This run uses the IHP SG13G2 PDK with a modified .lib file. The gates' delay, capacitance and power values were changed, so the results differ from those of the original IHP SG13G2. The other PDK files (.lef, .gds, wire RC) are unchanged.

<file path="config.mk">
export PLATFORM = ihp-sg13g2
export DESIGN_NAME = pc_sequencer
export DESIGN_NICKNAME = d
export VERILOG_FILES = /design/src/rtl/pc_pkg.sv /design/src/rtl/pc_ras.sv /design/src/rtl/pc_sequencer.sv
export SDC_FILE = /design/constraint.sdc
export NUM_CORES = 1
export LEC_CHECK = 0
export BUFFER_PORTS_ARGS = -buffer_cell sg13g2_buf_4
export CORE_AREA = 20 20 166 277
export DETAILED_ROUTE_END_ITERATION = 10
export DIE_AREA = 0 0 186 297
export GPL_TIMING_DRIVEN = 0
export LIB_FILES = /design/modified/sg13g2_stdcell_typ_1p20V_25C.lib
export PLACE_DENSITY_LB_ADDON = 0.1
export SKIP_LAST_GASP = 1
export SYNTH_ARGS = -nofsm -noshare
export SYNTH_HDL_FRONTEND = slang
export SYNTH_HIERARCHICAL = 1
export SYNTH_SLANG_ARGS = --single-unit
</file>
<file path="constraint.sdc">
create_clock -name Clk -period 3.7 [get_ports Clk]
set_input_delay 0.37 -clock Clk [delete_from_list [all_inputs] [get_ports Clk]]
set_output_delay 0.37 -clock Clk [all_outputs]
set_load 0.1 [all_outputs]
</file>
<file path="src/rtl/pc_pkg.sv">
// Shared defaults and the next-PC source encoding for the PC sequencer.
package pc_pkg;

   localparam int          DEFAULT_XLEN         = 32;
   localparam int          DEFAULT_STEP         = 4;
   localparam logic [31:0] DEFAULT_RESET_VECTOR = 32'h0000_0000;

   typedef enum logic [2:0] {
      SEL_HOLD,
      SEL_SEQ,
      SEL_BR,
      SEL_JMP,
      SEL_RET
   } next_pc_sel_t;

endpackage

</file>
<file path="src/rtl/pc_ras.sv">
// Circular return-address stack: pushing when full overwrites the oldest entry,
// and the top entry is readable combinationally so a return can redirect in the same cycle.
module pc_ras #(
   parameter int DEPTH = 4,
   parameter int XLEN  = 32
) (
   input  logic            Clk,
   input  logic            Reset_n,
   input  logic            push,
   input  logic            pop,
   input  logic [XLEN-1:0] wdata,
   output logic [XLEN-1:0] top,
   output logic            empty,
   output logic            full
);

   localparam int PW = (DEPTH > 1) ? $clog2(DEPTH) : 1;
   localparam int CW = $clog2(DEPTH + 1);

   logic [XLEN-1:0] r_mem [DEPTH];
   logic [PW-1:0]   r_ptr;
   logic [CW-1:0]   r_count;
   logic [PW-1:0]   w_ptr_inc;
   logic            w_do_pop;
   logic            w_do_push;

   assign w_ptr_inc = r_ptr + PW'(1);
   assign w_do_pop  = pop && (r_count != '0);
   // A pop that coincides with a push takes precedence; the sequencer never requests both.
   assign w_do_push = push && !w_do_pop;

   always_ff @(posedge Clk) begin
      if (!Reset_n) begin
         r_ptr   <= '0;
         r_count <= '0;
      end else if (w_do_pop) begin
         r_ptr   <= r_ptr - PW'(1);
         r_count <= r_count - CW'(1);
      end else if (w_do_push) begin
         r_ptr <= w_ptr_inc;
         if (r_count != CW'(DEPTH)) begin
            r_count <= r_count + CW'(1);
         end
      end
   end

   always_ff @(posedge Clk) begin
      if (Reset_n && w_do_push) begin
         r_mem[w_ptr_inc] <= wdata;
      end
   end

   assign top   = r_mem[r_ptr];
   assign empty = (r_count == '0);
   assign full  = (r_count == CW'(DEPTH));

endmodule

</file>
<file path="src/rtl/pc_sequencer.sv">
// PC register with prioritised next-PC selection (hold, return, jump, branch, sequential)
// and a return-address stack for call/return.
module pc_sequencer
   import pc_pkg::*;
#(
   parameter int              XLEN         = DEFAULT_XLEN,
   parameter int              STEP         = DEFAULT_STEP,
   parameter logic [XLEN-1:0] RESET_VECTOR = XLEN'(DEFAULT_RESET_VECTOR),
   parameter int              BRANCH_SHIFT = 2,
   parameter int              RAS_DEPTH    = 4
) (
   input  logic            Clk,
   input  logic            Reset_n,
   input  logic            Stall,
   input  logic            BranchTaken,
   input  logic [XLEN-1:0] BranchOffset,
   input  logic            JumpValid,
   input  logic [XLEN-1:0] JumpTarget,
   input  logic            Call,
   input  logic            Ret,
   output logic [XLEN-1:0] PCResult,
   output logic [XLEN-1:0] PCAddResult,
   output logic            RasEmpty,
   output logic            RasFull,
   output logic            RasErr
);

   logic [XLEN-1:0] r_pc;
   logic            r_ras_err;
   logic [XLEN-1:0] w_pc_add;
   logic [XLEN-1:0] w_branch_target;
   logic [XLEN-1:0] w_next_pc;
   logic [XLEN-1:0] w_ras_top;
   logic            w_ras_empty;
   logic            w_ras_full;
   logic            w_push;
   logic            w_pop;
   logic            w_ret_empty;
   next_pc_sel_t    w_sel;

   assign w_pc_add        = r_pc + XLEN'(STEP);
   assign w_branch_target = w_pc_add + (BranchOffset << BRANCH_SHIFT);

   always_comb begin
      w_sel = SEL_SEQ;
      if (Stall) begin
         w_sel = SEL_HOLD;
      end else if (Ret) begin
         w_sel = SEL_RET;
      end else if (JumpValid) begin
         w_sel = SEL_JMP;
      end else if (BranchTaken) begin
         w_sel = SEL_BR;
      end
   end

   // A return with nothing on the stack falls through to the sequential address.
   always_comb begin
      w_next_pc = w_pc_add;
      case (w_sel)
         SEL_HOLD: w_next_pc = r_pc;
         SEL_RET:  w_next_pc = w_ras_empty ? w_pc_add : w_ras_top;
         SEL_JMP:  w_next_pc = JumpTarget;
         SEL_BR:   w_next_pc = w_branch_target;
         default:  w_next_pc = w_pc_add;
      endcase
   end

   assign w_push      = (w_sel == SEL_JMP) && Call;
   assign w_pop       = (w_sel == SEL_RET) && !w_ras_empty;
   assign w_ret_empty = (w_sel == SEL_RET) && w_ras_empty;

   always_ff @(posedge Clk) begin
      if (!Reset_n) begin
         r_pc      <= RESET_VECTOR;
         r_ras_err <= 1'b0;
      end else begin
         r_pc      <= w_next_pc;
         r_ras_err <= w_ret_empty;
      end
   end

   pc_ras #(
      .DEPTH (RAS_DEPTH),
      .XLEN  (XLEN)
   ) u_ras (
      .Clk     (Clk),
      .Reset_n (Reset_n),
      .push    (w_push),
      .pop     (w_pop),
      .wdata   (w_pc_add),
      .top     (w_ras_top),
      .empty   (w_ras_empty),
      .full    (w_ras_full)
   );

   assign PCResult    = r_pc;
   assign PCAddResult = w_pc_add;
   assign RasEmpty    = w_ras_empty;
   assign RasFull     = w_ras_full;
   assign RasErr      = r_ras_err;

endmodule
</file>
<file path="ihp-sg13g2_excerpts/config.mk">
# From ihp-sg13g2/config.mk (excerpt)
# A value set with ?= is a default, which the design's own settings replace.
export DONT_USE_CELLS += \
sg13g2_lgcp_1 \
sg13g2_sighold \
sg13g2_slgcp_1 \
sg13g2_dfrbp_2
export MIN_ROUTING_LAYER    ?= Metal2
export MAX_ROUTING_LAYER    ?= Metal5
</file>
<file path="ihp-sg13g2_excerpts/tech.lef">
# From ihp-sg13g2/lef/sg13g2_tech.lef (excerpt)
LAYER Metal1
  TYPE ROUTING ;
  DIRECTION HORIZONTAL ;
  PITCH 0.42 ;
  WIDTH 0.16 ;
END Metal1
LAYER Metal2
  TYPE ROUTING ;
  DIRECTION VERTICAL ;
  PITCH 0.48 ;
  WIDTH 0.20 ;
END Metal2
LAYER Metal3
  TYPE ROUTING ;
  DIRECTION HORIZONTAL ;
  PITCH 0.42 ;
  WIDTH 0.20 ;
END Metal3
LAYER Metal4
  TYPE ROUTING ;
  DIRECTION VERTICAL ;
  PITCH 0.48 ;
  WIDTH 0.20 ;
END Metal4
LAYER Metal5
  TYPE ROUTING ;
  DIRECTION HORIZONTAL ;
  PITCH 0.42 ;
  WIDTH 0.20 ;
END Metal5
# From ihp-sg13g2/lef/sg13g2_stdcell.lef (excerpt)
SITE CoreSite
  CLASS CORE ;
  SIZE 0.48 BY 3.78 ;
END CoreSite
</file>
<file path="ihp-sg13g2_excerpts/setRC.tcl">
# From ihp-sg13g2/setRC.tcl (excerpt)
# Resistance in kohm and capacitance in pF, per um of wire. Final timing uses extracted values instead.
set_layer_rc -layer Metal2 -resistance 2.53519E-03 -capacitance 1.69121E-04
set_layer_rc -layer Metal3 -resistance 1.54329E-03 -capacitance 1.82832E-04
set_layer_rc -layer Metal4 -resistance 6.31424E-04 -capacitance 1.66454E-04
set_layer_rc -layer Metal5 -resistance 6.84051E-04 -capacitance 8.57431E-05
set_wire_rc -signal -resistance 2.07259E-03 -capacitance 1.73072E-04
set_wire_rc -clock -resistance 2.48603E-03 -capacitance 1.44812E-04
</file>
<file path="ihp-sg13g2_excerpts/modified/cells.lib">
/* modified .lib (not the original values) */
/* Excerpt of the modified library that the flow read. It holds, for a selection of cell families,
   the type with the most total area after synthesis. It also covers part of the worst setup path
   after layout. Delay tables are given for some arcs of that path, cut to the rows and columns near
   its slews and loads. Where several tables fit an arc's edges, the slowest sets its delay; tables
   that set no delay on this path are left out. The other tables are samples, cut to their first
   index points. Everything else is left out. */
/* /design/modified/sg13g2_stdcell_typ_1p20V_25C.lib (modified) */
library (sg13g2_stdcell_typ_1p20V_25C) {
  delay_model : table_lookup;
  capacitive_load_unit (1,pf);
  leakage_power_unit : "1pW";
  time_unit : "1ns";
  voltage_unit : "1V";
  input_threshold_pct_fall : 50;
  input_threshold_pct_rise : 50;
  nom_voltage : 1.2;
  output_threshold_pct_fall : 50;
  output_threshold_pct_rise : 50;
  slew_lower_threshold_pct_fall : 20;
  slew_lower_threshold_pct_rise : 20;
  slew_upper_threshold_pct_fall : 80;
  slew_upper_threshold_pct_rise : 80;
  power_lut_template (POWER_7x7ds1) {
    variable_1 : input_transition_time;
    variable_2 : total_output_net_capacitance;
  }
  lu_table_template (TIMING_DELAY_7x7ds1) {
    variable_1 : input_net_transition;
    variable_2 : total_output_net_capacitance;
  }
  power_lut_template (passive_POWER_7x1ds1) {
    variable_1 : input_transition_time;
  }
  cell (sg13g2_a221oi_1) {
    area : 14.5152;
    cell_leakage_power : 337.812;
    pin (Y) {
      direction : "output";
      function : "!((A1*A2)+(B1*B2)+C1)";
      timing () {
        related_pin : "A2";
        timing_sense : negative_unate;
        timing_type : combinational;
        when : "(A1 * !B1 * !B2 * !C1)";
        cell_fall (TIMING_DELAY_7x7ds1) {
          index_1 ("0.0186, 0.0966");
          index_2 ("0.001, 0.0234, 0.039");
          values ( \
            "0.0546506, 0.153762, 0.218636", \
            "0.0875095, 0.190734, 0.255856" \
          );
        }
      }
    }
    pin (A1) {
      direction : "input";
      capacitance : 0.00364886;
    }
    pin (A2) {
      direction : "input";
      capacitance : 0.00369304;
    }
    pin (B1) {
      direction : "input";
      capacitance : 0.00359717;
    }
    pin (B2) {
      direction : "input";
      capacitance : 0.00371533;
    }
    pin (C1) {
      direction : "input";
      capacitance : 0.00351276;
    }
  }
  cell (sg13g2_and2_1) {
    area : 9.072;
    cell_leakage_power : 199.535;
    pin (X) {
      direction : "output";
      function : "(A*B)";
    }
    pin (A) {
      direction : "input";
      capacitance : 0.00266969;
    }
    pin (B) {
      direction : "input";
      capacitance : 0.00266293;
    }
  }
  cell (sg13g2_and3_1) {
    area : 12.7008;
    pin (X) {
      direction : "output";
      function : "(A*B*C)";
      timing () {
        related_pin : "B";
        timing_sense : positive_unate;
        timing_type : combinational;
        cell_fall (TIMING_DELAY_7x7ds1) {
          index_1 ("0.0186, 0.0966");
          index_2 ("0.001, 0.0234");
          values ( \
            "0.114244, 0.214542", \
            "0.178347, 0.280467" \
          );
        }
      }
    }
    pin (A) {
      direction : "input";
      capacitance : 0.00266251;
    }
    pin (B) {
      direction : "input";
      capacitance : 0.00264013;
    }
    pin (C) {
      direction : "input";
      capacitance : 0.0026486;
    }
  }
  cell (sg13g2_buf_1) {
    area : 7.2576;
    cell_leakage_power : 229.459;
    pin (X) {
      direction : "output";
      function : "A";
      timing () {
        related_pin : "A";
        timing_sense : positive_unate;
        timing_type : combinational;
        cell_rise (TIMING_DELAY_7x7ds1) {
          index_1 ("0.0186, 0.0966, 0.174, 0.3294");
          index_2 ("0.001, 0.0234, 0.039");
          values ( \
            "0.0516889, 0.119928, 0.165247", \
            "0.0862933, 0.155197, 0.20059", \
            "0.10794, 0.17761, 0.222917", \
            "0.138224, 0.210812, 0.256033" \
          );
        }
      }
    }
    pin (A) {
      direction : "input";
      capacitance : 0.00264817;
    }
  }
  cell (sg13g2_dfrbpq_1) {
    area : 48.9888;
    cell_leakage_power : 1061.87;
    pin (Q) {
      direction : "output";
      function : "IQ";
    }
    pin (CLK) {
      direction : "input";
      capacitance : 0.00293586;
      internal_power () {
        rise_power (passive_POWER_7x1ds1) {
          index_1 ("0.0186, 0.0966");
          values ( \
            "0.0100526, 0.00970106" \
          );
        }
      }
    }
    pin (D) {
      direction : "input";
      capacitance : 0.0015048;
    }
    pin (RESET_B) {
      direction : "input";
      capacitance : 0.00539186;
    }
    ff (IQ,IQN) {
      clear : "RESET_B'";
      clocked_on : "CLK";
      next_state : "D";
    }
  }
  cell (sg13g2_dfrbpq_2) {
    area : 50.8032;
    pin (Q) {
      direction : "output";
      function : "IQ";
      timing () {
        related_pin : "CLK";
        timing_sense : non_unate;
        timing_type : rising_edge;
        cell_fall (TIMING_DELAY_7x7ds1) {
          index_1 ("0.0186, 0.0966");
          index_2 ("0.001, 0.0468, 0.078");
          values ( \
            "0.315244, 0.433129, 0.499391", \
            "0.386265, 0.504014, 0.570347" \
          );
        }
      }
    }
    pin (CLK) {
      direction : "input";
      capacitance : 0.0029458;
    }
    pin (D) {
      direction : "input";
      capacitance : 0.00150868;
    }
    pin (RESET_B) {
      direction : "input";
      capacitance : 0.00543856;
    }
    ff (IQ,IQN) {
      clear : "RESET_B'";
      clocked_on : "CLK";
      next_state : "D";
    }
  }
  cell (sg13g2_inv_1) {
    area : 5.4432;
    cell_leakage_power : 95.1348;
    pin (Y) {
      direction : "output";
      function : "!(A)";
      timing () {
        related_pin : "A";
        timing_sense : negative_unate;
        timing_type : combinational;
        cell_rise (TIMING_DELAY_7x7ds1) {
          index_1 ("0.0186, 0.0966");
          index_2 ("0.001, 0.0234, 0.039");
          values ( \
            "0.0207703, 0.0857459, 0.129418", \
            "0.0402317, 0.128653, 0.174065" \
          );
        }
      }
    }
    pin (A) {
      direction : "input";
      capacitance : 0.00306817;
    }
  }
  cell (sg13g2_mux2_1) {
    area : 18.144;
    cell_leakage_power : 485.288;
    pin (X) {
      direction : "output";
      function : "(!S*A0)+(S*A1)";
      timing () {
        related_pin : "A0";
        timing_sense : positive_unate;
        timing_type : combinational;
        cell_rise (TIMING_DELAY_7x7ds1) {
          index_1 ("0.0186, 0.0966");
          index_2 ("0.001, 0.0234");
          values ( \
            "0.0972031, 0.184091", \
            "0.140898, 0.228195" \
          );
        }
      }
      internal_power () {
        related_pin : "S";
        rise_power (POWER_7x7ds1) {
          index_1 ("0.0186, 0.0966, 0.174");
          index_2 ("0.001, 0.0234");
          values ( \
            "0.00653527, 0.00680931", \
            "0.00646951, 0.00672965", \
            "0.00644705, 0.00665621" \
          );
        }
      }
    }
    pin (A0) {
      direction : "input";
      capacitance : 0.00389277;
    }
    pin (A1) {
      direction : "input";
      capacitance : 0.00403845;
    }
    pin (S) {
      direction : "input";
      capacitance : 0.00707043;
    }
  }
  cell (sg13g2_nand2_1) {
    area : 7.2576;
    cell_leakage_power : 195.802;
    pin (Y) {
      direction : "output";
      function : "!(A*B)";
    }
    pin (A) {
      direction : "input";
      capacitance : 0.0034054;
    }
    pin (B) {
      direction : "input";
      capacitance : 0.00351418;
    }
  }
  cell (sg13g2_nand3_1) {
    area : 9.072;
    pin (Y) {
      direction : "output";
      function : "!(A*B*C)";
      timing () {
        related_pin : "A";
        timing_sense : negative_unate;
        timing_type : combinational;
        cell_fall (TIMING_DELAY_7x7ds1) {
          index_1 ("0.0186, 0.0966");
          index_2 ("0.001, 0.0234");
          values ( \
            "0.043051, 0.176638", \
            "0.0680322, 0.212739" \
          );
        }
      }
    }
    pin (A) {
      direction : "input";
      capacitance : 0.00339813;
    }
    pin (B) {
      direction : "input";
      capacitance : 0.0035512;
    }
    pin (C) {
      direction : "input";
      capacitance : 0.00351542;
    }
  }
  cell (sg13g2_nor2_1) {
    area : 7.2576;
    cell_leakage_power : 124.385;
    pin (Y) {
      direction : "output";
      function : "!(A+B)";
    }
    pin (A) {
      direction : "input";
      capacitance : 0.003588;
    }
    pin (B) {
      direction : "input";
      capacitance : 0.00344449;
    }
  }
  cell (sg13g2_nor4_2) {
    area : 21.7728;
    pin (Y) {
      direction : "output";
      function : "!(A+B+C+D)";
      timing () {
        related_pin : "A";
        timing_sense : negative_unate;
        timing_type : combinational;
        cell_rise (TIMING_DELAY_7x7ds1) {
          index_1 ("0.0186, 0.0966, 0.174");
          index_2 ("0.001, 0.0468, 0.078");
          values ( \
            "0.141229, 0.490365, 0.724527", \
            "0.173558, 0.523392, 0.758396", \
            "0.194709, 0.548201, 0.783471" \
          );
        }
      }
    }
    pin (A) {
      direction : "input";
      capacitance : 0.00679548;
    }
    pin (B) {
      direction : "input";
      capacitance : 0.00674625;
    }
    pin (C) {
      direction : "input";
      capacitance : 0.00669303;
    }
    pin (D) {
      direction : "input";
      capacitance : 0.00653008;
    }
  }
  cell (sg13g2_o21ai_1) {
    area : 9.072;
    cell_leakage_power : 186.161;
    pin (Y) {
      direction : "output";
      function : "!((A1+A2)*B1)";
      timing () {
        related_pin : "A2";
        timing_sense : negative_unate;
        timing_type : combinational;
        cell_rise (TIMING_DELAY_7x7ds1) {
          index_1 ("0.0966, 0.174");
          index_2 ("0.001, 0.0234");
          values ( \
            "0.0905343, 0.259552", \
            "0.111798, 0.295399" \
          );
        }
      }
      internal_power () {
        related_pin : "B1";
        rise_power (POWER_7x7ds1) {
          index_1 ("0.0186, 0.0966");
          index_2 ("0.001, 0.0234");
          values ( \
            "0.00231303, 0.00301445", \
            "0.00210356, 0.00269209" \
          );
        }
      }
    }
    pin (A1) {
      direction : "input";
      capacitance : 0.00367499;
    }
    pin (A2) {
      direction : "input";
      capacitance : 0.00364125;
    }
    pin (B1) {
      direction : "input";
      capacitance : 0.0034985;
    }
  }
  cell (sg13g2_or2_1) {
    area : 9.072;
    cell_leakage_power : 307.919;
    pin (X) {
      direction : "output";
      function : "(A+B)";
    }
    pin (A) {
      direction : "input";
      capacitance : 0.00283906;
    }
    pin (B) {
      direction : "input";
      capacitance : 0.00264169;
    }
  }
  cell (sg13g2_or3_1) {
    area : 12.7008;
    pin (X) {
      direction : "output";
      function : "(A+B+C)";
      timing () {
        related_pin : "C";
        timing_sense : positive_unate;
        timing_type : combinational;
        cell_rise (TIMING_DELAY_7x7ds1) {
          index_1 ("0.0186, 0.0966");
          index_2 ("0.001, 0.0234");
          values ( \
            "0.0733192, 0.159279", \
            "0.120441, 0.207568" \
          );
        }
      }
    }
    pin (A) {
      direction : "input";
      capacitance : 0.00298336;
    }
    pin (B) {
      direction : "input";
      capacitance : 0.00290677;
    }
    pin (C) {
      direction : "input";
      capacitance : 0.00276354;
    }
  }
  cell (sg13g2_tiehi) {
    area : 7.2576;
    cell_leakage_power : 76.6473;
    pin (L_HI) {
      direction : "output";
      function : "1";
    }
  }
  cell (sg13g2_xnor2_1) {
    area : 14.5152;
    cell_leakage_power : 481.074;
    pin (Y) {
      direction : "output";
      function : "!(A^B)";
      timing () {
        related_pin : "B";
        timing_sense : positive_unate;
        timing_type : combinational;
        when : "A";
        cell_rise (TIMING_DELAY_7x7ds1) {
          index_1 ("0.0966, 0.174, 0.3294");
          index_2 ("0.001, 0.0234, 0.039");
          values ( \
            "0.12441, 0.209141, 0.262716", \
            "0.150882, 0.236721, 0.290553", \
            "0.188273, 0.277208, 0.330781" \
          );
        }
      }
    }
    pin (A) {
      direction : "input";
      capacitance : 0.00764563;
    }
    pin (B) {
      direction : "input";
      capacitance : 0.0069201;
    }
  }
}
</file>
# results with the modified .lib
# Cells and area after synthesis, for the excerpt's cell types
# synth_cell_usage
lib_cell	count	area_um2
dfrbpq_1	168	8230.1
mux2_1	133	2413.2
o21ai_1	94	852.8
xnor2_1	49	711.2
a221oi_1	46	667.7
nor2_1	83	602.4
buf_1	67	486.3
nand2_1	63	457.2
inv_1	37	201.4
nand3_1	21	190.5
and2_1	20	181.4
nor4_2	6	130.6
and3_1	10	127.0
or2_1	13	117.9
or3_1	8	101.6
tiehi	2	14.5
other types (24)	291	4259.0
all cells	1111	19744.9

# Cell delays on the worst setup path of the routed design
# Extracted parasitics: loads include the wires, and delays are computed at the effective capacitance, not at the whole load.
# layout_launch
path_type	reg-to-reg
launch_clk_at_ns	0.4130
# layout_arcs
lib_cell	pins	edge_in_out	input_wire_delay_ns	in_slew_ns	output_load_pF	arc_delay_ns
dfrbpq_2	CLK to Q	rise to fall	0.0000	0.0298	0.0273	0.3928
buf_8	A to X	fall to fall	0.0002	0.1024	0.0149	0.1113
and3_1	B to X	fall to fall	0.0002	0.0250	0.0144	0.1797
buf_8	A to X	fall to fall	0.0002	0.0960	0.0258	0.1131
nor4_2	A to Y	fall to rise	0.0004	0.0283	0.0150	0.2522
buf_1	A to X	rise to rise	0.0002	0.2315	0.0091	0.1446
a21oi_2	A1 to Y	rise to fall	0.0001	0.0535	0.0088	0.0655
nor4_2	A to Y	fall to rise	0.0001	0.0490	0.0093	0.2172
buf_2	A to X	rise to rise	0.0001	0.1795	0.0247	0.1626
a221oi_1	A2 to Y	rise to fall	0.0008	0.0666	0.0132	0.1301
o21ai_1	A2 to Y	fall to rise	0.0003	0.1434	0.0140	0.2068
buf_1	A to X	rise to rise	0.0003	0.1839	0.0118	0.1434
[2 not listed]	--	--	--	--	--	--
buf_2	A to X	rise to rise	0.0000	0.0850	0.0307	0.1389
buf_1	A to X	rise to rise	0.0008	0.0758	0.0049	0.0889
nor3_1	C to Y	rise to fall	0.0000	0.0325	0.0060	0.0506
a221oi_1	C1 to Y	fall to rise	0.0001	0.0781	0.0065	0.1232
buf_2	A to X	rise to rise	0.0001	0.1461	0.0175	0.1403
or3_1	A to X	rise to rise	0.0004	0.0518	0.0054	0.1239
nand3_1	A to Y	rise to fall	0.0001	0.0488	0.0111	0.1146
o21ai_1	A2 to Y	fall to rise	0.0002	0.1114	0.0102	0.1648
xnor2_1	B to Y	rise to rise	0.0001	0.1436	0.0057	0.1585
buf_2	A to X	rise to rise	0.0001	0.1162	0.0227	0.1385
and3_1	C to X	rise to rise	0.0011	0.0607	0.0035	0.2211
or3_1	C to X	rise to rise	0.0000	0.0690	0.0022	0.1084
# layout_capture
arrival_time_ns	4.2538
t_required_ns	3.8956
setup_slack_ns	-0.3582

# results with the modified .lib
==> qor.txt <==
run status: finished with violations
failing checks: fanout limit, setup timing
Fin. Hold Viols: 0
Switching Fraction: 23.6%
pins over their fanout limit: 1
fillers: 1644
HP Class: primary input to flop
DR DRC count: 0
setup_tns: -2.28 ns
Root Buffer: buf_8
Final period util: 110%
IO Count: 138
Detail Route Antenna Nets: 0
clock network power share: 39.9%
WL Metal3: 21200 um
measured slew at the worst slew-check pin: 0.672 ns
Flop pwr share: 44.6%
Critical Path AT: 4.25 ns
DP Wirelength: 40600 um
Crit. End Element: flop
largest area contributor in the netlist: dfrbpq_1
RSZ-0062 raised after global routing: true
Vias: 11100
CTS sink count: 168
Well Taps: 0
sequential fraction of the synthesis area: 41.7%
die outline height: 297 um
largest net degree at the start of global routing: 17
RD Place Congestion: 0.519
Layout area overhead: 34.3%
maximum vdd ir drop: 0.00387 V
Internal: 4.11 mW
total track usage: 13.1%
pwr dens: 203 mW/mm2
TritonCTS buffer count: 49
Reg clk slew, reported paths: 0.03 ns
top cells by area, synth: dfrbpq_1 (42%), mux2_1 (12%), mux4_1 (6.2%)
post-route worst setup slack: -0.358 ns
vias per cell: 6.59
Clk Latency, worst-skew pair: 0.42 ns
hold slack: 0.248 ns
Avg Cell Area, Syn: 17.8 um2
Final Max Slew Viols: 0
Antenna Diode Count: 0
Crit Path Max Fanout: 5
Tmin final: 4.06 ns
Final Util: 72.0%
WP data required: 3.90 ns
CTS tree: built
synth unique cells: 40
Pre-antenna DRT Iters: 5
DR iter-0 viols: 966
Design Area, Final: 0.0265 mm2
setup violators final: 11
Logic pwr share: 15.5%
vias in the first global route: 10500
Setup Skew: 0.00758 ns
initial antenna violation count: 0
crit start category: flop
NetSw: 1.27 mW
width of the chip: 186 um
static leakage: 1370 nW
core area: 0.0368 mm2
WS Path Type: flop to flop
post-synthesis cell count: 1111
synthesis-stage register bit count: 168
maximum capacitance violations: 0
Metal4 WL post-DR: 5780 um
Routed wire per std cell: 32.6 um
largest buffer count on any clock path: 3
die area: 0.0552 mm2
grt ovf: 0
Metal2 wire length: 27900 um
DP Area: 0.0233 mm2
Total Power: 5.38 mW
Synth Warn #: 4
ys flop type: dfrbpq_1
input/output buffers: 121
H-tree levels: 5
Commonest cells post-synth: dfrbpq_1 (168), mux2_1 (133), o21ai_1 (94)
share of cells above drive strength 1: 19.8%
Std-Cell Rows: 67
post-synthesis cell area: 0.0197 mm2
Initial Utilization: 53.6%
Max Clock Freq: 246 MHz
post-synth top area share: 41.7%
nets@finish: 1746
Slew HR: 73.2%
total wire length: 55000 um
first-pass GRT wire length: 80500 um
top-count cell post-synth: dfrbpq_1
worst paths after layout:
path,depth (start not counted),start,end,slack (ns)
worst max register to register,25,PCResult[3]$_SDFFE_PN0N_,PCResult[22]$_SDFFE_PN0N_,-0.36
worst max-delay path,25,PCResult[3]$_SDFFE_PN0N_,PCResult[22]$_SDFFE_PN0N_,-0.36
worst min register to register,1,u_ras/r_mem[0][29]$_DFFE_PP_,u_ras/r_mem[0][29]$_DFFE_PP_,0.57
worst min-delay path,3,JumpTarget[14],PCResult[14]$_SDFFE_PN0N_,0.25
registers in the layout (all words and copies together), names as in the netlist, named ones only:
| register | cells |
|---|---|
| PCResult | 32 |
| RasErr | 1 |
| u_ras/r_mem | 128 |
| u_ras/r_ptr | 2 |
| u_ras/r_count | 3 |
layer usage:
| layer | part of all wire [%] | GRT usage [%] | vias to the layer above |
|---|---|---|---|
| Metal2 | 51 | 34.1 | 5213 |
| Metal4 | 11 | 1.90 | 9 |
| Metal3 | 39 | 18.2 | 705 |
| Metal1 | - | - | 5178 |
| Metal5 | 0.093 | 0 | - |
layout make-up:
class / count / area, um2 / share of cell area [%]
tie: 168 / 1220 / 4.60
clock buffer: 53 / 1530 / 5.78
inverter: 37 / 201 / 0.759
timing repair buffer: 354 / 3800 / 14.3
clock inverter: 8 / 43.5 / 0.164
multi-input combinational: 802 / 10400 / 39.1
buffer: 95 / 1090 / 4.12
sequential: 168 / 8260 / 31.1
per-stage QoR:
step,setup WS [ns],cells
after global routing,-0.547,1685
after detailed placement,-1.26,1470
final,-0.358,1685
after floorplan,-1.44,1277
after global placement,-1.05,1398
after CTS,-0.158,1666
power groups by stage:
stage                     Clock, mW  Sequential, mW  Combinational (mW)
final                          2.15            2.40               0.836
after global placement            0            2.41               0.715
after detailed placement          0            2.42               0.741
after CTS                      2.15            2.40               0.806
after global routing           2.24            2.40               0.886
after floorplan                   0            2.48               0.438
critical path, stage by stage, from the launching register on:
cell and delay, ns:
dfrbpq_2 0.39, buf_8 0.11, and3_1 0.18, buf_8 0.11
nor4_2 0.25, buf_1 0.14, a21oi_2 0.07, nor4_2 0.22
buf_2 0.16, a221oi_1 0.13, o21ai_1 0.21, buf_1 0.14
o21ai_1 0.09, o21ai_1 0.06, buf_2 0.14, buf_1 0.09
nor3_1 0.05, a221oi_1 0.12, buf_2 0.14, or3_1 0.12
nand3_1 0.11, o21ai_1 0.16, xnor2_1 0.16, buf_2 0.14
and3_1 0.22, or3_1 0.11
cell families after synthesis:
| family | Yosys count | synth area share, % |
|---|---|---|
| xor gates and xnor gates | 64 | 4.70 |
| muxes | 167 | 18.6 |
| and+or+nand+nor | 333 | 15.5 |
| buffers and inverters | 139 | 6.67 |
| DFF | 168 | 41.7 |
| AOI/OAI and AO/OA | 238 | 12.7 |
| other | 2 | 0.0735 |
cell usage in the layout, fill, tap and decap left out, types with 3 or more instances in the layout:
cell	Yosys	final
a21o_1	9	9
a21oi_1	55	48
a21oi_2	3	10
a221oi_1	46	46
a22oi_1	31	31
and2_1	20	19
and3_1	10	10
and4_1	6	5
buf_1	67	238
buf_16	4	21
buf_2	12	52
buf_4	12	136
buf_8	7	55
dfrbpq_1	168	150
dfrbpq_2	0	18
inv_1	37	45
mux2_1	133	132
mux2_2	2	3
mux4_1	32	32
nand2_1	63	56
nand2_2	1	8
nand2b_1	10	9
nand3_1	21	21
nand3b_1	15	15
nand4_1	13	13
nor2_1	83	79
nor2_2	3	7
nor2b_1	9	9
nor3_1	33	28
nor3_2	1	6
nor4_1	14	8
nor4_2	6	12
o21ai_1	94	94
or2_1	13	12
or3_1	8	8
tiehi	2	168
xnor2_1	49	49
xor2_1	15	15
timing repair:
action	CTS	global route
setup endpoints to repair	123	114
pin swaps	74	45
resized for setup	80	24
setup buffers	169	41
hold buffers	0	0
hold endpoints to repair	0	0
Power figures use the tool's default switching activity.
